File: src/rtl/pkty_pkg.sv
// Shared packet-type codes, slot counts and decoded-attribute bundle
// for the multi-link packet-type decoder.
package pkty_pkg;

    localparam logic [3:0] PKTY_NULL = 4'h0;
    localparam logic [3:0] PKTY_POLL = 4'h1;
    localparam logic [3:0] PKTY_FHS  = 4'h2;
    localparam logic [3:0] PKTY_DM1  = 4'h3;
    localparam logic [3:0] PKTY_DH1  = 4'h4;
    localparam logic [3:0] PKTY_HV1  = 4'h5;
    localparam logic [3:0] PKTY_HV2  = 4'h6;
    localparam logic [3:0] PKTY_HV3  = 4'h7;
    localparam logic [3:0] PKTY_DV   = 4'h8;
    localparam logic [3:0] PKTY_AUX1 = 4'h9;
    localparam logic [3:0] PKTY_DM3  = 4'hA;
    localparam logic [3:0] PKTY_DH3  = 4'hB;
    localparam logic [3:0] PKTY_EV4  = 4'hC;
    localparam logic [3:0] PKTY_EV5  = 4'hD;
    localparam logic [3:0] PKTY_DM5  = 4'hE;
    localparam logic [3:0] PKTY_DH5  = 4'hF;

    localparam logic [2:0] SLOTS_1 = 3'd1;
    localparam logic [2:0] SLOTS_3 = 3'd3;
    localparam logic [2:0] SLOTS_5 = 3'd5;

    // Payload bit length width; covers byte lengths up to 10 bits
    localparam int PYLEN_W = 14;

    typedef struct packed {
        logic [PYLEN_W-1:0] pylen;
        logic [2:0]         slots;
        logic               hdr;
        logic               fec31;
        logic               fec32;
        logic               crc;
        logic               br;
        logic               dpsk;
        logic               brss;
    } pkty_attr_t;

endpackage

File: src/rtl/pkty_mlink_decode_if.sv
// Control/status bundle between the TX scheduler and the packet-type
// decoder; master drives the request side, slave returns latched state.
interface pkty_mlink_decode_if #(
    parameter int NLINK = 4,
    parameter int LENW  = 10,
    parameter int LW    = $clog2(NLINK)
);
    logic [LW-1:0]     link_sel;
    logic [NLINK-1:0]  lt_is_BRmode;
    logic [NLINK-1:0]  lt_is_SCO;
    logic [NLINK-1:0]  lt_is_eSCO;
    logic [3:0]        pk_type;
    logic [LENW-1:0]   regi_payloadlen;
    logic              pk_encode_1stslot;
    logic              tslot_p;
    logic              abort;

    logic [LENW+3:0]   pylenbit_f;
    logic [2:0]        occpuy_slots_f;
    logic              fec31encode_f;
    logic              fec32encode_f;
    logic              crcencode_f;
    logic              packet_BRmode_f;
    logic              packet_DPSK_f;
    logic              BRss_f;
    logic              existpyheader_f;
    logic [LW-1:0]     link_f;
    logic              illegal_f;
    logic              tx_busy;
    logic [2:0]        slot_idx;
    logic              done_p;
    logic              collide_p;

    modport master (
        output link_sel, lt_is_BRmode, lt_is_SCO, lt_is_eSCO,
        output pk_type, regi_payloadlen, pk_encode_1stslot,
        output tslot_p, abort,
        input  pylenbit_f, occpuy_slots_f, fec31encode_f,
        input  fec32encode_f, crcencode_f, packet_BRmode_f,
        input  packet_DPSK_f, BRss_f, existpyheader_f, link_f,
        input  illegal_f, tx_busy, slot_idx, done_p, collide_p
    );

    modport slave (
        input  link_sel, lt_is_BRmode, lt_is_SCO, lt_is_eSCO,
        input  pk_type, regi_payloadlen, pk_encode_1stslot,
        input  tslot_p, abort,
        output pylenbit_f, occpuy_slots_f, fec31encode_f,
        output fec32encode_f, crcencode_f, packet_BRmode_f,
        output packet_DPSK_f, BRss_f, existpyheader_f, link_f,
        output illegal_f, tx_busy, slot_idx, done_p, collide_p
    );

endinterface

File: src/rtl/pkty_attr_dec.sv
// Combinational packet-type decode into payload length and encoder
// controls. EDR support is compiled in with PKTY_EDR_EN.
module pkty_attr_dec
    import pkty_pkg::*;
#(
    parameter int LENW = 10
) (
    input  logic [3:0]      pk_type,
    input  logic [LENW-1:0] len,
    input  logic            is_br,
    input  logic            is_sco,
    input  logic            is_esco,
    output pkty_attr_t      attr,
    output logic            illegal
);

    logic               is_acl;
    logic [PYLEN_W-1:0] len_b;
    logic [PYLEN_W-1:0] len_b1;

    assign is_acl = !is_sco && !is_esco;
    assign len_b  = PYLEN_W'(len) << 3;
    assign len_b1 = (PYLEN_W'(len) + PYLEN_W'(1)) << 3;

    // Attribute table: defaults first, then per-type overrides
    always_comb begin
        attr       = '0;
        attr.hdr   = 1'b1;
        attr.fec32 = 1'b1;
        attr.crc   = 1'b1;
        attr.br    = 1'b1;
        attr.dpsk  = 1'b1;
        attr.slots = SLOTS_1;
        attr.pylen = is_acl ? len_b1 : len_b;
        unique case (pk_type)
            PKTY_NULL, PKTY_POLL: begin
                attr.pylen = '0;
                attr.hdr   = 1'b0;
            end
            PKTY_FHS: begin
                attr.pylen = PYLEN_W'(144);
                attr.hdr   = 1'b0;
            end
            PKTY_DM1: ;
            PKTY_DH1: begin
                attr.fec32 = 1'b0;
                attr.br    = is_br;
            end
            PKTY_HV1: begin
                attr.pylen = PYLEN_W'(80);
                attr.fec31 = 1'b1;
                attr.crc   = 1'b0;
                attr.hdr   = 1'b0;
            end
            PKTY_HV2: begin
                attr.hdr = 1'b0;
                if (is_esco) begin
                    attr.br    = 1'b0;
                    attr.fec32 = 1'b0;
                end else begin
                    attr.pylen = PYLEN_W'(160);
                    attr.crc   = 1'b0;
                end
            end
            PKTY_HV3: begin
                attr.hdr = 1'b0;
                if (is_esco && is_br) begin
                    attr.fec32 = 1'b0;
                end else if (is_esco) begin
                    attr.crc  = 1'b0;
                    attr.br   = 1'b0;
                    attr.dpsk = 1'b0;
                end else begin
                    attr.fec32 = 1'b0;
                    attr.crc   = 1'b0;
                    attr.pylen = PYLEN_W'(240);
                end
            end
            PKTY_DV: begin
                if (is_sco) begin
                    attr.pylen = PYLEN_W'(80) + len_b1;
                end else begin
                    attr.br    = 1'b0;
                    attr.dpsk  = 1'b0;
                    attr.fec32 = 1'b0;
                end
            end
            PKTY_AUX1: attr.crc = 1'b0;
            PKTY_DM3: begin
                attr.slots = SLOTS_3;
                attr.br    = is_br;
            end
            PKTY_DH3: begin
                attr.slots = SLOTS_3;
                attr.br    = is_br;
                attr.dpsk  = is_br;
            end
            PKTY_EV4: begin
                attr.hdr   = 1'b0;
                attr.slots = SLOTS_3;
                attr.br    = is_br;
            end
            PKTY_EV5: begin
                attr.hdr   = 1'b0;
                attr.slots = SLOTS_3;
                attr.br    = is_br;
                attr.dpsk  = is_br;
            end
            PKTY_DM5: begin
                attr.slots = SLOTS_5;
                attr.br    = is_br;
            end
            PKTY_DH5: begin
                attr.slots = SLOTS_5;
                attr.br    = is_br;
                attr.dpsk  = is_br;
            end
        endcase
`ifndef PKTY_EDR_EN
        attr.br   = 1'b1;
        attr.dpsk = 1'b1;
`endif
        attr.brss = attr.br && (attr.slots == SLOTS_1);
    end

    // Type/transport legality; eSCO wins if both mode flags are set
    always_comb begin
        illegal = 1'b0;
        if (is_esco) begin
            illegal = !(pk_type inside {PKTY_NULL, PKTY_POLL,
                                        PKTY_HV2, PKTY_HV3,
                                        PKTY_EV4, PKTY_EV5});
        end else if (is_sco) begin
            illegal = (pk_type >= PKTY_AUX1);
        end else begin
            illegal = pk_type inside {PKTY_HV1, PKTY_HV2, PKTY_HV3};
`ifndef PKTY_EDR_EN
            if (pk_type == PKTY_DV)
                illegal = 1'b1;
`endif
        end
    end

endmodule

File: src/rtl/pkty_mlink_decode.sv
// Multi-link packet-type decoder: link mux, first-slot latch and
// slot-occupancy FSM. EDR support is compiled in with PKTY_EDR_EN.
module pkty_mlink_decode
    import pkty_pkg::*;
#(
    parameter int NLINK = 4,
    parameter int LENW  = 10,
    parameter int LW    = $clog2(NLINK)
) (
    input  logic clk_6M,
    input  logic rst,
    pkty_mlink_decode_if.slave bus
);

    typedef enum logic {IDLE, BUSY} state_t;

    state_t     state;
    pkty_attr_t attr;
    logic       illegal;
    logic       is_br;
    logic       is_sco;
    logic       is_esco;

    // Transport mode of the link being encoded
    always_comb begin
        is_sco  = bus.lt_is_SCO[bus.link_sel];
        is_esco = bus.lt_is_eSCO[bus.link_sel];
`ifdef PKTY_EDR_EN
        is_br   = bus.lt_is_BRmode[bus.link_sel];
`else
        // BR-only build: mode vector stays wired but reads as BR
        is_br   = bus.lt_is_BRmode[bus.link_sel] | 1'b1;
`endif
    end

    pkty_attr_dec #(
        .LENW (LENW)
    ) u_dec (
        .pk_type (bus.pk_type),
        .len     (bus.regi_payloadlen),
        .is_br   (is_br),
        .is_sco  (is_sco),
        .is_esco (is_esco),
        .attr    (attr),
        .illegal (illegal)
    );

    // First-slot latch and slot-occupancy FSM with registered outputs
    always_ff @(posedge clk_6M or posedge rst) begin
        if (rst) begin
            state               <= IDLE;
            bus.pylenbit_f      <= '0;
            bus.occpuy_slots_f  <= '0;
            bus.fec31encode_f   <= 1'b0;
            bus.fec32encode_f   <= 1'b0;
            bus.crcencode_f     <= 1'b0;
            bus.packet_BRmode_f <= 1'b0;
            bus.packet_DPSK_f   <= 1'b0;
            bus.BRss_f          <= 1'b0;
            bus.existpyheader_f <= 1'b0;
            bus.link_f          <= '0;
            bus.illegal_f       <= 1'b0;
            bus.tx_busy         <= 1'b0;
            bus.slot_idx        <= '0;
            bus.done_p          <= 1'b0;
            bus.collide_p       <= 1'b0;
        end else begin
            bus.done_p    <= 1'b0;
            bus.collide_p <= 1'b0;
            unique case (state)
                IDLE: begin
                    if (bus.pk_encode_1stslot) begin
                        bus.pylenbit_f      <= (LENW+4)'(attr.pylen);
                        bus.occpuy_slots_f  <= attr.slots;
                        bus.fec31encode_f   <= attr.fec31;
                        bus.fec32encode_f   <= attr.fec32;
                        bus.crcencode_f     <= attr.crc;
                        bus.packet_BRmode_f <= attr.br;
                        bus.packet_DPSK_f   <= attr.dpsk;
                        bus.BRss_f          <= attr.brss;
                        bus.existpyheader_f <= attr.hdr;
                        bus.link_f          <= bus.link_sel;
                        bus.illegal_f       <= illegal;
                        if (!illegal) begin
                            state        <= BUSY;
                            bus.tx_busy  <= 1'b1;
                            bus.slot_idx <= 3'd1;
                        end
                    end
                end
                BUSY: begin
                    if (bus.pk_encode_1stslot)
                        bus.collide_p <= 1'b1;
                    if (bus.abort) begin
                        state        <= IDLE;
                        bus.tx_busy  <= 1'b0;
                        bus.slot_idx <= '0;
                    end else if (bus.tslot_p) begin
                        if (bus.slot_idx == bus.occpuy_slots_f) begin
                            state        <= IDLE;
                            bus.tx_busy  <= 1'b0;
                            bus.slot_idx <= '0;
                            bus.done_p   <= 1'b1;
                        end else begin
                            bus.slot_idx <= bus.slot_idx + 3'd1;
                        end
                    end
                end
            endcase
        end
    end

endmodule

File: src/flat_wrapper.sv
// flat-port wrapper written by rule: the top's interface ports become plain ports
module pkty_mlink_decode_flat import pkty_pkg::*;
#(
    parameter int NLINK = 4,
    parameter int LENW  = 10,
    parameter int LW    = $clog2(NLINK)
)
  (clk_6M, rst, bus_link_sel, bus_lt_is_BRmode, bus_lt_is_SCO, bus_lt_is_eSCO, bus_pk_type, bus_regi_payloadlen, bus_pk_encode_1stslot, bus_tslot_p, bus_abort, bus_pylenbit_f, bus_occpuy_slots_f, bus_fec31encode_f, bus_fec32encode_f, bus_crcencode_f, bus_packet_BRmode_f, bus_packet_DPSK_f, bus_BRss_f, bus_existpyheader_f, bus_link_f, bus_illegal_f, bus_tx_busy, bus_slot_idx, bus_done_p, bus_collide_p);
  pkty_mlink_decode_if #(.NLINK(NLINK), .LENW(LENW), .LW(LW)) bus_i ();
  input  logic clk_6M;
  input  logic rst;
  input wire logic [$bits(bus_i.link_sel)-1:0] bus_link_sel;
  input wire logic [$bits(bus_i.lt_is_BRmode)-1:0] bus_lt_is_BRmode;
  input wire logic [$bits(bus_i.lt_is_SCO)-1:0] bus_lt_is_SCO;
  input wire logic [$bits(bus_i.lt_is_eSCO)-1:0] bus_lt_is_eSCO;
  input wire logic [$bits(bus_i.pk_type)-1:0] bus_pk_type;
  input wire logic [$bits(bus_i.regi_payloadlen)-1:0] bus_regi_payloadlen;
  input wire logic [$bits(bus_i.pk_encode_1stslot)-1:0] bus_pk_encode_1stslot;
  input wire logic [$bits(bus_i.tslot_p)-1:0] bus_tslot_p;
  input wire logic [$bits(bus_i.abort)-1:0] bus_abort;
  output wire logic [$bits(bus_i.pylenbit_f)-1:0] bus_pylenbit_f;
  output wire logic [$bits(bus_i.occpuy_slots_f)-1:0] bus_occpuy_slots_f;
  output wire logic [$bits(bus_i.fec31encode_f)-1:0] bus_fec31encode_f;
  output wire logic [$bits(bus_i.fec32encode_f)-1:0] bus_fec32encode_f;
  output wire logic [$bits(bus_i.crcencode_f)-1:0] bus_crcencode_f;
  output wire logic [$bits(bus_i.packet_BRmode_f)-1:0] bus_packet_BRmode_f;
  output wire logic [$bits(bus_i.packet_DPSK_f)-1:0] bus_packet_DPSK_f;
  output wire logic [$bits(bus_i.BRss_f)-1:0] bus_BRss_f;
  output wire logic [$bits(bus_i.existpyheader_f)-1:0] bus_existpyheader_f;
  output wire logic [$bits(bus_i.link_f)-1:0] bus_link_f;
  output wire logic [$bits(bus_i.illegal_f)-1:0] bus_illegal_f;
  output wire logic [$bits(bus_i.tx_busy)-1:0] bus_tx_busy;
  output wire logic [$bits(bus_i.slot_idx)-1:0] bus_slot_idx;
  output wire logic [$bits(bus_i.done_p)-1:0] bus_done_p;
  output wire logic [$bits(bus_i.collide_p)-1:0] bus_collide_p;
  assign bus_i.link_sel = bus_link_sel;
  assign bus_i.lt_is_BRmode = bus_lt_is_BRmode;
  assign bus_i.lt_is_SCO = bus_lt_is_SCO;
  assign bus_i.lt_is_eSCO = bus_lt_is_eSCO;
  assign bus_i.pk_type = bus_pk_type;
  assign bus_i.regi_payloadlen = bus_regi_payloadlen;
  assign bus_i.pk_encode_1stslot = bus_pk_encode_1stslot;
  assign bus_i.tslot_p = bus_tslot_p;
  assign bus_i.abort = bus_abort;
  assign bus_pylenbit_f = bus_i.pylenbit_f;
  assign bus_occpuy_slots_f = bus_i.occpuy_slots_f;
  assign bus_fec31encode_f = bus_i.fec31encode_f;
  assign bus_fec32encode_f = bus_i.fec32encode_f;
  assign bus_crcencode_f = bus_i.crcencode_f;
  assign bus_packet_BRmode_f = bus_i.packet_BRmode_f;
  assign bus_packet_DPSK_f = bus_i.packet_DPSK_f;
  assign bus_BRss_f = bus_i.BRss_f;
  assign bus_existpyheader_f = bus_i.existpyheader_f;
  assign bus_link_f = bus_i.link_f;
  assign bus_illegal_f = bus_i.illegal_f;
  assign bus_tx_busy = bus_i.tx_busy;
  assign bus_slot_idx = bus_i.slot_idx;
  assign bus_done_p = bus_i.done_p;
  assign bus_collide_p = bus_i.collide_p;
  pkty_mlink_decode #(.NLINK(NLINK), .LENW(LENW), .LW(LW)) u_core (.clk_6M(clk_6M), .rst(rst), .bus(bus_i));
endmodule
File: config.mk
export PLATFORM = asap7
export DESIGN_NAME = pkty_mlink_decode_flat
export DESIGN_NICKNAME = d
export VERILOG_FILES = /design/src/rtl/pkty_pkg.sv /design/src/rtl/pkty_mlink_decode_if.sv /design/src/rtl/pkty_attr_dec.sv /design/src/rtl/pkty_mlink_decode.sv /design/src/flat_wrapper.sv
export SDC_FILE = /design/constraint.sdc
export NUM_CORES = 1
export LEC_CHECK = 0
export BUFFER_PORTS_ARGS = -buffer_cell BUFx2_ASAP7_75t_R
export CELL_PAD_IN_SITES_DETAIL_PLACEMENT = 0
export CELL_PAD_IN_SITES_GLOBAL_PLACEMENT = 1
export CORE_UTILIZATION = 41
export CORNER = TC
export CTS_BUF_LIST = BUFx2_ASAP7_75t_R
export CTS_CLUSTER_SIZE = 30
export DETAILED_ROUTE_END_ITERATION = 10
export PLACE_DENSITY_LB_ADDON = 0.2
export SYNTH_ARGS = -nofsm -noshare
export SYNTH_HDL_FRONTEND = slang
export SYNTH_SLANG_ARGS = --single-unit
File: constraint.sdc
# times in ps, capacitances in fF
create_clock -name clk_6M -period 662 [get_ports clk_6M]
set_clock_uncertainty 15 [all_clocks]
set_input_delay 66.2 -clock clk_6M [delete_from_list [all_inputs] [get_ports clk_6M]]
set_output_delay 66.2 -clock clk_6M [all_outputs]
set_load 10 [all_outputs]
* Yosys cells after proc, flatten, opt, wreduce, memory -nomap -nowiden *
Cells that the tools add are included.
Widths: inputs -> output; s select.

word-level totals
  bits in registers = 33
  latch bits = 0
  bits in writable memories = 0
  memory bits (read-only) = 0
  memories kept = 0

cells by class
  $add $sub $neg = 3
  multiply operators = 0
  div/mod/pow operators = 0
  magnitude comparators = 2
  eq/ne operators = 20
  shift operators = 0
  muxes and demuxes = 46
  bitwise gates (word level) = 1
  reduce and logical (&&, ||, !) cells = 15

operators by type and width
  operator               count
  $pmux 14 s6            1
  $mux 14                4
  $eq 4x4->1 const B     8
  $mux 1                 27
  $mux 3                 6
  $eq 4x3->1 const B     4
  $add 7x14->14 const A  1
  $pmux 3 s2             2
  $add 10x1->11 const B  1
  $reduce_or 8->1        1
  $ne 3x3->1 const B     2
  $reduce_bool 6->1      1
  $reduce_or 2->1        3
  $bmux 1 s2             2
  $eq 4x1->1 const B     1
  $eq 4x2->1 const B     1
  $ge 4x4->1 const B     1
  $logic_not 4->1        1
  $ne 2x2->1 const B     2
  $pmux 1 s2             2
  $pmux 1 s4             1
  $reduce_and 4->1       1
  $reduce_or 4->1        1
  $add 3x1->3 const B    1
  other kinds (10)       12

* Depth between registers and ports, before layout *
Gate-level depths: netlist of run 1.

  depth after elaboration = 8
  mapped depth = 7

* Modules after synthesis *
From an unflattened synthesis of run 1, not the netlist that was laid out.

unflattened totals
  cell total of the unflattened synthesis = 318
  area total of the unflattened synthesis = 38.899 µm²

by module, submodules not included
  module             instances  cells each  area each (µm²)
  pkty_mlink_decode  1          175         24.757
  pkty_attr_dec      1          143         14.143

* Worst setup path before layout of run 1 *
OpenSTA, ideal clock, no wires.

  path kind = input to register
  from = input port bus_regi_payloadlen[0]
  to = register, netlist name u_core.bus.pylenbit_f[9]
  setup time = 27.9 ps
  arrival time = 259.4 ps
  path slack = 359.7 ps
  cell stages on the path = 7
  buffers on the path = 1
  cells stage by stage = BUFx6f AND4x1 AND3x1 XNOR2x2 XNOR2x2 OA21x2 AOI22x1

between the ends
  longest elaborated chain between the ends = 4
  elaborated cells between the ends (all ways) = 7

ends and longest elaborated chain
  item                                             line                                                           source
  start, declared                                  flat_wrapper.sv:17                                             input wire logic [$bits(bus_i.regi_payloadlen)-1:0] bus_regi_payloadlen;
  $add 10x1->11 *                                  pkty_attr_dec.sv:23                                            assign len_b1 = (PYLEN_W'(len) + PYLEN_W'(1)) << 3;
  $add 7x14->14 / $mux 14 (equally long branches)  pkty_attr_dec.sv:81, pkty_attr_dec.sv:34
  $mux 14 (on tied branches)                       pkty_attr_dec.sv:80, pkty_attr_dec.sv:57, pkty_attr_dec.sv:67
  $pmux 14 s6 *                                    pkty_attr_dec.sv:35                                            unique case (pk_type)

Mark *: on every way between the ends. The rest lies on a longest branch, timed or not.
A chain may end at the register's enable or synchronous reset.

* Final worst setup path of run 1 *
  from = register u_core.state
  to = register, netlist name u_core.bus.pylenbit_f[11]

between the ends
  longest elaborated chain between the ends = 2

ends and longest elaborated chain
  item                               line                     source
  start, declared                    pkty_mlink_decode.sv:17  state_t state;
  start signal, assigned             pkty_mlink_decode.sv:51  state <= IDLE;
  start signal, assigned             pkty_mlink_decode.sv:85  state <= BUSY;
  start signal, assigned             pkty_mlink_decode.sv:95  state <= IDLE;
  $not 1->1 (no source line)         n/a
  $reduce_and 2->1 (no source line)  n/a

Every way passes these cells.

==> results by group, run 1 <==
Clock network
  – Htree depth: 2
  – Post-CTS sizing: 0
  – Sink Count: 29
  – Worst-case clock buffer depth: 2
  – Post-CTS setup buffer count: 0
  – Later-pin clock latency in the skew report: 51 ps
  – Hold Buf Count CTS: 0
  – Clock Tree Root: BUFx2
  – Clock buffer count from CTS: 5
  – Clk slew on worst S/H paths: 29 ps
  – CTS tree: built

Drt
  – M4 wire length: 74 um
  – Post-route DRC: 0
  – Vias per std cell: 6.39
  – WL per Instance: 1.72 um
  – Wire length on M3: 319 um
  – Routed wire length: 717 um
  – First-pass DRT Iterations: 4
  – Initial DRC Count: 78
  – M2 Wirelength: 292 um
  – Antenna viol nets, final: 0
  – Via Count: 2663

Layout
  – Share of post-route cells with drive strength above 1: 36.5%
  – Filler instances: 490
  – Nets@finish: 383
  – Most frequent cells in the layout: BUFx2, INVx1, DFFASRHQNx1, TIEHIx1, AND3x1
  – Commonest non-fill, non-tap cell in the layout: BUFx2
  – Area growth syn-to-layout: 18.3%
  – Antenna fix cells: 0

Min path
  – HP Class: primary input to register

Die
  – CORE AREA: 81.8 um2
  – Rows: 33
  – Die W: 11.2 um
  – Starting density of the core: 42.6%
  – Top-Level Pins: 66
  – Die area: 126 um2
  – Die Y: 11.2 um

Place
  – DP Worst Slack: 313 ps
  – Routability cong.: 0.534
  – Port Buffers: 58
  – Post-DP HPWL: 541 um

STA
  – Fin Setup TNS: 0 ps
  – PnR worst setup slack: 353 ps
  – Slew headroom: 20.8%
  – Max Slew Vio Count: 0
  – Final hold viol count: 0
  – Post-route minimum period: 309 ps
  – Period Utilization, post-route: 46.7%
  – Achievable Freq: 3.23 GHz
  – Worst Max-Slew Pin Slew: 253 ps
  – Unrepaired setup endpoints after global routing: false
  – Setup violators final: 0

Critical path
  – Crit path DAT: 341 ps
  – Crit end category: register
  – Kind of critical path: register to register
  – Crit start category: register
  – Required @ worst endpoint: 694 ps
  – CP max FO: 20

Run
  – Number of max-capacitance violations reported: 0

Power and ir drop
  – Leak: 27.4 nW
  – Worst VDD drop: 1.43 mV
  – Pwr/cell area: 5240 nW/um2

Global route
  – First-pass GRT wire length: 1.16 mm
  – Total GRT Usage: 7.16%
  – Largest net degree at the start of global routing: 30
  – Vias in the first global route: 2468
  – Grt ovf: 0

Synthesis
  – Synth Instances: 274
  – Distinct cell type count after synthesis: 43
  – Sequential cell area fraction in the yosys report: 31.5%
  – Post-Syn Area: 34.9 um2
  – FFs w/ async S/R, synth: 100%
  – Yosys warns: 1
  – Top cell type's share of synthesized area: 31.5%
  – Leading register cell type out of synthesis: DFFASRHQNx1
  – Dominant cell type by area after synthesis: DFFASRHQNx1
  – Mapped Avg Cell Area: 0.127 um2
  – Area contributors post-synth: DFFASRHQNx1, INVx1, AND3x1
  – Synthesized flop and latch total: 29

Status
  – Status: completed
worst paths after layout:
kind / start / end / slack [ps] / depth (start not counted)
max: u_core.state / u_core.bus.pylenbit_f[11] / 353 / 3
min in group asynchronous: rst / u_core.bus.pylenbit_f[13] / 61 / 2
min: bus_tslot_p / u_core.bus.done_p / 15 / 2
min reg2reg: u_core.bus.pylenbit_f[9] / u_core.bus.pylenbit_f[9] / 41 / 1
max reg2reg: u_core.state / u_core.bus.pylenbit_f[11] / 353 / 3
max in group asynchronous: rst / u_core.bus.link_f[1] / 530 / 2
through the flow:
stage	total power (W)	hold slack, ps	instances	area (um2)	util [%]
2_1_floorplan	0.000169	40.1	304	36.2	-
3_5_place_dp	0.000191	42.0	409	40.7	49.8
5_1_grt	0.000225	11.1	417	41.2	50.4
4_1_cts	0.000218	13.9	417	41.2	50.4
6_report	0.000216	15.0	417	41.2	50.4
3_3_place_gp	0.000190	41.9	409	40.7	49.8
per-layer routing:
metal | vias up | part of all wire [%] | track usage [%]
M1 | 1057 | - | -
M3 | 142 | 44 | 12.9
M5 | 0 | 4.2 | 2.31
M6 | 0 | 0 | 0
M4 | 33 | 10 | 3.03
M2 | 1431 | 41 | 17.1
M7 | - | 0 | 0
critical path: stages (launching register included):
cell	delay, ps
DFFASRHQNx1	87
NAND2x1	107
NOR2x1	48
AO221x2	44
area by class of cell:
type | count | area [um2] | area share (%)
sequential | 29 | 11.0 | 26.7
multi-input combinational | 178 | 20.1 | 48.8
inverter | 46 | 2.04 | 4.95
clock buffer | 5 | 0.365 | 0.884
timing repair buffer | 58 | 4.23 | 10.3
tie | 32 | 1.40 | 3.39
clock inverter | 3 | 0.175 | 0.424
tap | 66 | 1.92 | 4.67
cells in the mapped netlist, drive strengths merged (2+ instances only):
cell,count
AND2,12
AND3,21
AND4,7
AND5,2
AO21,20
AO211,4
AO22,2
AO221,7
AOI21,5
AOI211,2
AOI22,9
BUF,19
DFFASRHQN,29
INV,46
NAND2,14
NOR2,9
NOR3,2
OA21,15
OA211,7
OA22,2
OAI21,4
OAI22,3
OR2,2
OR3,9
OR4,3
XNOR2,9
XOR2,5
cells by family (layout without fill, tap and decap cells):
family / count (synthesis) / after routing / synth area share [%]
buffers and inverters: 65 / 112 / 10.5
DFF: 29 / 29 / 31.5
AOI/OAI and AO/OA: 82 / 82 / 29.1
other: 2 / 32 / 0.251
and+or+nand+nor: 82 / 82 / 22.0
xor gates and xnor gates: 14 / 14 / 6.57
power by group:
group / switching [W] / internal (W)
combinational: 0.0000817 / 0.0000388
sequential: 0.00000877 / 0.0000591
clock: 0.0000191 / 0.00000884
registers in the layout, indices dropped and copies added, names as in the netlist, 2 cells and up:
signal and count:
u_core.bus.occpuy_slots_f 3, u_core.bus.slot_idx 3, u_core.bus.link_f 2, u_core.bus.pylenbit_f 11
Note: power is estimated with default switching activity, not from simulation.
==> run 2: changes to the inputs <==
--- a/config.mk
+++ b/config.mk
@@ -8,7 +8,7 @@
 export BUFFER_PORTS_ARGS = -buffer_cell BUFx2_ASAP7_75t_R
 export CELL_PAD_IN_SITES_DETAIL_PLACEMENT = 0
 export CELL_PAD_IN_SITES_GLOBAL_PLACEMENT = 1
-export CORE_UTILIZATION = 41
+export CORE_UTILIZATION = 39
 export CORNER = TC
 export CTS_BUF_LIST = BUFx2_ASAP7_75t_R
 export CTS_CLUSTER_SIZE = 30
==> constraint.sdc (replaced) <==
# times in ps, capacitances in fF
create_clock -name clk_6M -period 270 [get_ports clk_6M]
set_clock_uncertainty 15 [all_clocks]
set_input_delay 27 -clock clk_6M [delete_from_list [all_inputs] [get_ports clk_6M]]
set_output_delay 27 -clock clk_6M [all_outputs]
set_load 10 [all_outputs]
==> run 2 against run 1 <==
Compared with the run above: clock power grew to 2.6 times the previous value; critical path depth is 3 higher; maximum frequency is 17% higher; clock-buffer cell count is 1 higher; hold slack worse by 12 ps; power grew to 2.6 times the previous value; core utilization is 2.2 points higher; final cell count is 12% higher; sequential power is 140% higher; flip-flop and latch count stayed put; register-to-register slack worse by 350 ps.
==> results by group, run 2 (synthesis results as in run 1) <==
Layout
  – Max reg flops: 11 (unchanged)
  – Commonest non-fill, non-tap cell in the layout: BUFx2
  – Post-route cell area: 45.4 um2 (+10%)
  – Non-Filler Instances: 465 (+12%)
  – Area growth syn-to-layout: 30.3%
  – Nets@finish: 429 (+12%)
  – Antenna fix cells: 0 (unchanged)
  – Largest regs: u_core.bus.pylenbit_f: 11 flops, u_core.bus.occpuy_slots_f: 3 flops, u_core.bus.slot_idx: 3 flops
  – Most frequent cells in the layout: BUFx2, INVx1, BUFx3, DFFASRHQNx1, TIEHIx1
  – Filler instances: 518 (+5.7%)
  – Register Area: 11.0 um2 (unchanged)
  – Share of post-route cells with drive strength above 1: 43.8% (+7.4 points)
  – Multi-input gate area: 20.1 um2 (unchanged)
  – Biggest register: u_core.bus.pylenbit_f

Global route
  – Largest net degree at the start of global routing: 30 (unchanged)
  – Total GRT Usage: 7.30% (+0.14 points)
  – Vias in the first global route: 2761 (+12%)
  – First-pass GRT wire length: 1.29 mm (+10%)
  – Grt ovf: 0 (unchanged)

Critical path
  – Worst path max stage delay: 68 ps (-39 ps)
  – Crit end category: register
  – Crit path cell chain: XNOR2x2, AND3x1, NOR3x1, INVx1, OR3x1, OAI22x1
  – Critical path capture point: u_core.bus.slot_idx[1]
  – Reg2Reg Setup Slack: 6 ps (-347 ps)
  – Reg-to-Reg Start: u_core.bus.occpuy_slots_f[2]
  – CP max FO: 4 (-80%)
  – Kind of critical path: register to register
  – Worst Path Buf+Inv: 1 (+1)
  – R2R depth: 6 (+3)
  – Worst path depth: 6 (+3)
  – Crit start category: register
  – Required @ worst endpoint: 287 ps (-407 ps)
  – Crit path DAT: 281 ps (-60 ps)
  – Critical path origin: u_core.bus.occpuy_slots_f[2]
  – Slowest-stage cell, CP: DFFASRHQNx1
  – Worst path top cell family by delay: simple AND/OR/NAND/NOR gates
  – Reg2reg end: u_core.bus.slot_idx[1]

Power and ir drop
  – Leak: 33.2 nW (+21%)
  – Pwr/cell area: 12300 nW/um2 (+130%)
  – Clock Power Share: 12.8% (about the same)
  – Sw Share: 49.3% (-1.3 points)
  – Reg power frac: 29.2% (-2.2 points)
  – Worst VDD drop: 3.37 mV (+140%)
  – Switching power of the nets: 0.000275 W (+150%)
  – Cell Int Power: 0.000282 W (+160%)
  – Comb pwr share: 58.0% (+2.3 points)
  – Power, Total: 0.000557 W (+160%)

Die
  – Top-Level Pins: 66 (unchanged)
  – CORE AREA: 86.3 um2 (+5.5%)
  – Starting density of the core: 40.4% (-2.2 points)
  – Die Y: 11.5 um (+2.1%)
  – Rows: 34 (+3.0%)
  – Die W: 11.5 um (+2.1%)
  – Die area: 131 um2 (+4.2%)

STA
  – Max Slew Vio Count: 0 (unchanged)
  – Period Utilization, post-route: 97.9% (+51 points)
  – Slew headroom: 70.0% (+49 points)
  – Achievable Freq: 3.78 GHz (+17%)
  – Unrepaired setup endpoints after global routing: true
  – Post-route minimum period: 264 ps (-45.1 ps)
  – Final hold viol count: 0 (unchanged)
  – Setup violators final: 0 (unchanged)
  – Worst Max-Slew Pin Slew: 96.0 ps (-157 ps)

Drt
  – Vias per std cell: 6.20 (-2.9%)
  – WL per Instance: 1.63 um (-5.2%)
  – Initial DRC Count: 61 (-22%)
  – M2 Wirelength: 323 um (+11%)
  – Wire length on M3: 346 um (+8.5%)
  – Routed wire length: 758 um (+5.7%)
  – Via Count: 2883 (+8.3%)
  – Post-route DRC: 0 (unchanged)
  – M4 wire length: 57 um (-23%)
  – Antenna viol nets, final: 0 (unchanged)
  – First-pass DRT Iterations: 3 (-1)

Place
  – Port Buffers: 58 (unchanged)
  – Post-DP HPWL: 593 um (+9.7%)
  – Routability cong.: 0.531 (-0.60%)
  – Post-Place Cells: 445 (+8.8%)
  – Area after DPL: 44.0 um2 (+8.0%)

Clock network
  – Clock Tree Root: BUFx2
  – Later-pin clock latency in the skew report: 51 ps (about the same)
  – CTS tree: built
  – Clock buffer count from CTS: 5 (unchanged)
  – Worst-case clock buffer depth: 2 (unchanged)
  – Post-CTS sizing: 0 (unchanged)
  – Htree depth: 2 (unchanged)
  – Clk slew on worst S/H paths: 31 ps (+2 ps)
  – Sink Count: 29 (unchanged)

Status
  – Status: completed

Min path
  – HP Class: primary input to register

Run
  – Number of max-capacitance violations reported: 0 (unchanged)
## run 2: worst register-to-register path, stage delays in order, from the launching register on
cell,delay [ps]
DFFASRHQNx1,68
XNOR2x2,40
AND3x1,25
NOR3x1,26
INVx1,22
OR3x1,34
OAI22x1,16
## run 2: worst min-delay path by stage
stage,to,cells past startpoint,from
floorplan,u_core.bus.done_p,1,bus_tslot_p
global placement,u_core.bus.done_p,2,bus_tslot_p
detailed placement,u_core.bus.done_p,2,bus_tslot_p
CTS,u_core.state,4,bus_tslot_p
global route,u_core.state,4,bus_tslot_p
finish,u_core.state,4,bus_tslot_p
## run 2: stage by stage
step / worst slack, ps / setup TNS [ps] / hold WS [ps] / util, %
finish: 5.73 / 0 / 2.64 / 52.7
global route: -0.137 / -0.137 / 0.657 / 52.7
CTS: 5.50 / 0 / 1.35 / 52.6
detailed placement: -9.22 / -26.3 / 36.0 / 51.0
global placement: -6.21 / -15.9 / 35.6 / 51.0
floorplan: 6.63 / 0 / 13.6 / -
## run 2: cell type report
type	instances	area share [%]
Inverter	46	4.49
Clock inverter	2	0.257
Timing Repair Buffer	104	18.3
Tie cell	32	3.08
Tap cell	68	4.37
Multi-Input combinational cell	178	44.3
Sequential cell	29	24.2
Clock buffer	6	0.963
## run 2: metal layers
layer	global-route usage [%]	vias up	share of wire, %
M1	-	1152	-
M4	2.25	34	7.5
M5	2.52	0	4.0
M2	17.5	1559	43
M3	13.6	138	46
M6	0	0	0
M7	0	-	0
## run 2: power by group through the flow
stage / combinational [W] / clock (W) / sequential, W
3_5_place_dp: 0.000321 / 0 / 0.000167
2_1_floorplan: 0.000250 / 0 / 0.000166
3_3_place_gp: 0.000320 / 0 / 0.000166
5_1_grt: 0.000337 / 0.0000773 / 0.000165
4_1_cts: 0.000325 / 0.0000732 / 0.000163
6_report: 0.000323 / 0.0000714 / 0.000163
## run 2: timing repair
item	4_1_cts	5_1_grt
endpoints found under the setup margin	0	1
hold buffers	11	0
setup buffers	0	1
hold endpoints to repair	37	0
==> run 3: changes to the inputs <==
--- a/config.mk
+++ b/config.mk
@@ -8,6 +8,7 @@
 export BUFFER_PORTS_ARGS = -buffer_cell BUFx2_ASAP7_75t_R
 export CELL_PAD_IN_SITES_DETAIL_PLACEMENT = 0
 export CELL_PAD_IN_SITES_GLOBAL_PLACEMENT = 1
+export CORE_ASPECT_RATIO = 1.75
 export CORE_UTILIZATION = 39
 export CORNER = TC
 export CTS_BUF_LIST = BUFx2_ASAP7_75t_R
==> run 3 against run 2 <==
Compared with the run above: register-to-register slack gained 7 ps; largest power group unchanged; sequential share of layout area shrank 0.48 points; clock-buffer cell count shrank 1; critical path type unchanged; largest cell class unchanged.
==> results by group, run 3 (synthesis results as in run 1) <==
Global route
  – First-pass GRT wire length: 1.24 mm (-3.3%)
  – Total GRT Usage: 7.22% (-0.079 points)
  – Grt ovf: 0 (unchanged)
  – Largest net degree at the start of global routing: 30 (unchanged)
  – Vias in the first global route: 2799 (+1.4%)

Critical path
  – Slowest-stage cell, CP: DFFASRHQNx1
  – Crit path DAT: 274 ps (-8 ps)
  – Required @ worst endpoint: 287 ps (about the same)
  – Worst path max stage delay: 67 ps (about the same)
  – Reg2reg end: u_core.bus.slot_idx[1]
  – Crit path cell chain: XNOR2x2, AND3x1, NOR3x1, INVx1, OR3x1, OAI22x1
  – R2R depth: 6 (unchanged)
  – Kind of critical path: register to register
  – Crit start category: register
  – Worst path top cell family by delay: simple AND/OR/NAND/NOR gates
  – Reg-to-Reg Start: u_core.bus.slot_idx[2]
  – Crit end category: register
  – Worst path depth: 6 (unchanged)
  – CP max FO: 4 (unchanged)
  – Reg2Reg Setup Slack: 13 ps (+7 ps)
  – Worst Path Buf+Inv: 1 (unchanged)

Die
  – CORE AREA: 87.9 um2 (+1.9%)
  – Top-Level Pins: 66 (unchanged)
  – Starting density of the core: 39.7% (-0.74 points)
  – Die area: 133 um2 (+1.1%)
  – Die W: 9.15 um (-20%)
  – Die Y: 14.5 um (+27%)
  – Rows: 46 (+35%)

Layout
  – Area growth syn-to-layout: 32.9%
  – Share of post-route cells with drive strength above 1: 44.3% (+0.42 points)
  – Non-Filler Instances: 492 (+5.8%)
  – Antenna fix cells: 0 (unchanged)
  – Post-route cell area: 46.3 um2 (+2.0%)
  – Layout Utilization: 52.7% (+0.084 points)
  – Largest regs: u_core.bus.pylenbit_f: 11 flops, u_core.bus.occpuy_slots_f: 3 flops, u_core.bus.slot_idx: 3 flops
  – Max reg flops: 11 (unchanged)
  – Nets@finish: 432 (+0.70%)
  – Biggest register: u_core.bus.pylenbit_f
  – Commonest non-fill, non-tap cell in the layout: BUFx2
  – Most frequent cells in the layout: BUFx2, INVx1, BUFx3, DFFASRHQNx1, TIEHIx1
  – Filler instances: 520 (+0.39%)

Place
  – Routability cong.: 0.534 (+0.55%)
  – Post-DP HPWL: 629 um (+6.1%)
  – Port Buffers: 58 (unchanged)
  – Post-Place Cells: 471 (+5.8%)
  – Area after DPL: 44.8 um2 (+2.0%)

Clock network
  – Later-pin clock latency in the skew report: 50 ps (about the same)
  – Worst-case clock buffer depth: 2 (unchanged)
  – Post-CTS sizing: 0 (unchanged)
  – Htree depth: 2 (unchanged)
  – Post-CTS setup buffer count: 0 (unchanged)
  – Clk slew on worst S/H paths: 32 ps (about the same)
  – Hold Buf Count CTS: 12 (+1)
  – Sink Count: 29 (unchanged)
  – Clock Tree Root: BUFx2
  – Clock buffer count from CTS: 5 (unchanged)
  – CTS tree: built

STA
  – Max Slew Vio Count: 0 (unchanged)
  – Final hold viol count: 0 (unchanged)
  – Setup violators final: 0 (unchanged)
  – Unrepaired setup endpoints after global routing: false
  – Achievable Freq: 3.89 GHz (+2.8%)
  – Worst Max-Slew Pin Slew: 98.1 ps (+2.04 ps)
  – Period Utilization, post-route: 95.2% (-2.7 points)
  – Post-route minimum period: 257 ps (-7.30 ps)
  – Slew headroom: 69.4% (-0.64 points)
  – Fin Setup TNS: 0 ps (unchanged)

Power and ir drop
  – Worst VDD drop: 2.21 mV (-34%)
  – Power, Total: 0.000559 W (+0.26%)
  – Leak: 33.5 nW (+0.75%)
  – Pwr/cell area: 12100 nW/um2 (-1.7%)

Drt
  – WL per Instance: 1.55 um (-5.0%)
  – Initial DRC Count: 49 (-20%)
  – Antenna viol nets, final: 0 (unchanged)
  – First-pass DRT Iterations: 4 (+1)
  – Routed wire length: 762 um (+0.53%)
  – Via Count: 2824 (-2.0%)
  – Post-route DRC: 0 (unchanged)
  – Vias per std cell: 5.74 (-7.4%)

Status
  – Status: completed

Min path
  – HP Class: primary input to async pin

Run
  – Number of max-capacitance violations reported: 0 (unchanged)
## run 3: cell types whose count changed in the layout (fill, tap and decap cells not counted), sizes merged
| cell | previous run | this run |
|---|---|---|
| BUF | 110 | 112 |
| INV | 48 | 49 |
## run 3: per-layer routing
metal	routed length, um	part of all wire [%]	global-route usage, %
M7	0	0	0
M6	0	0	0
M3	414	54	16.4
M4	39	5.1	1.76
M2	267	35	13.2
M5	41	5.4	3.55
## run 3: worst max path at each step
stage                            from                      to  slack, ps
5_1_grt        u_core.bus.slot_idx[2]  u_core.bus.slot_idx[1]          4
3_3_place_gp          bus_link_sel[1]  u_core.bus.slot_idx[2]        -10
6_report       u_core.bus.slot_idx[2]  u_core.bus.slot_idx[1]         13
4_1_cts        u_core.bus.slot_idx[2]  u_core.bus.slot_idx[1]         11
2_1_floorplan  u_core.bus.slot_idx[0]  u_core.bus.slot_idx[1]          7
3_5_place_dp          bus_link_sel[1]  u_core.bus.slot_idx[2]        -12
## run 3: cell type report
class,count,area [um2],area share (%)
clock buffers,5,0.365,0.787
clock inverters,3,0.175,0.378
inverters,46,2.04,4.41
multi-input cells,178,20.1,43.4
flip-flops and latches,29,11.0,23.7
well taps,92,2.68,5.79
tie cells,32,1.40,3.02
repair buffers,107,8.56,18.5
## run 3: worst reg2reg max path: stages (launching register included)
cell and delay, ps:
DFFASRHQNx1 67, XNOR2x2 39, AND3x1 22, NOR3x1 24, INVx1 21, OR3x1 34, OAI22x1 15
## run 3: stage by stage
step	setup slack, ps	hold WS (ps)
CTS	11.2	0.855
floorplan	6.63	13.6
global placement	-10.2	35.6
global route	3.71	1.15
finish	13.0	2.47
detailed placement	-11.9	35.8
## run 3: power breakdown
part	total, W	switching, W	internal (W)	leakage, nW
logic	0.000328	0.000211	0.000117	28.0
registers	0.000163	0.0000178	0.000145	4.98
clock network	0.0000680	0.0000464	0.0000216	0.495
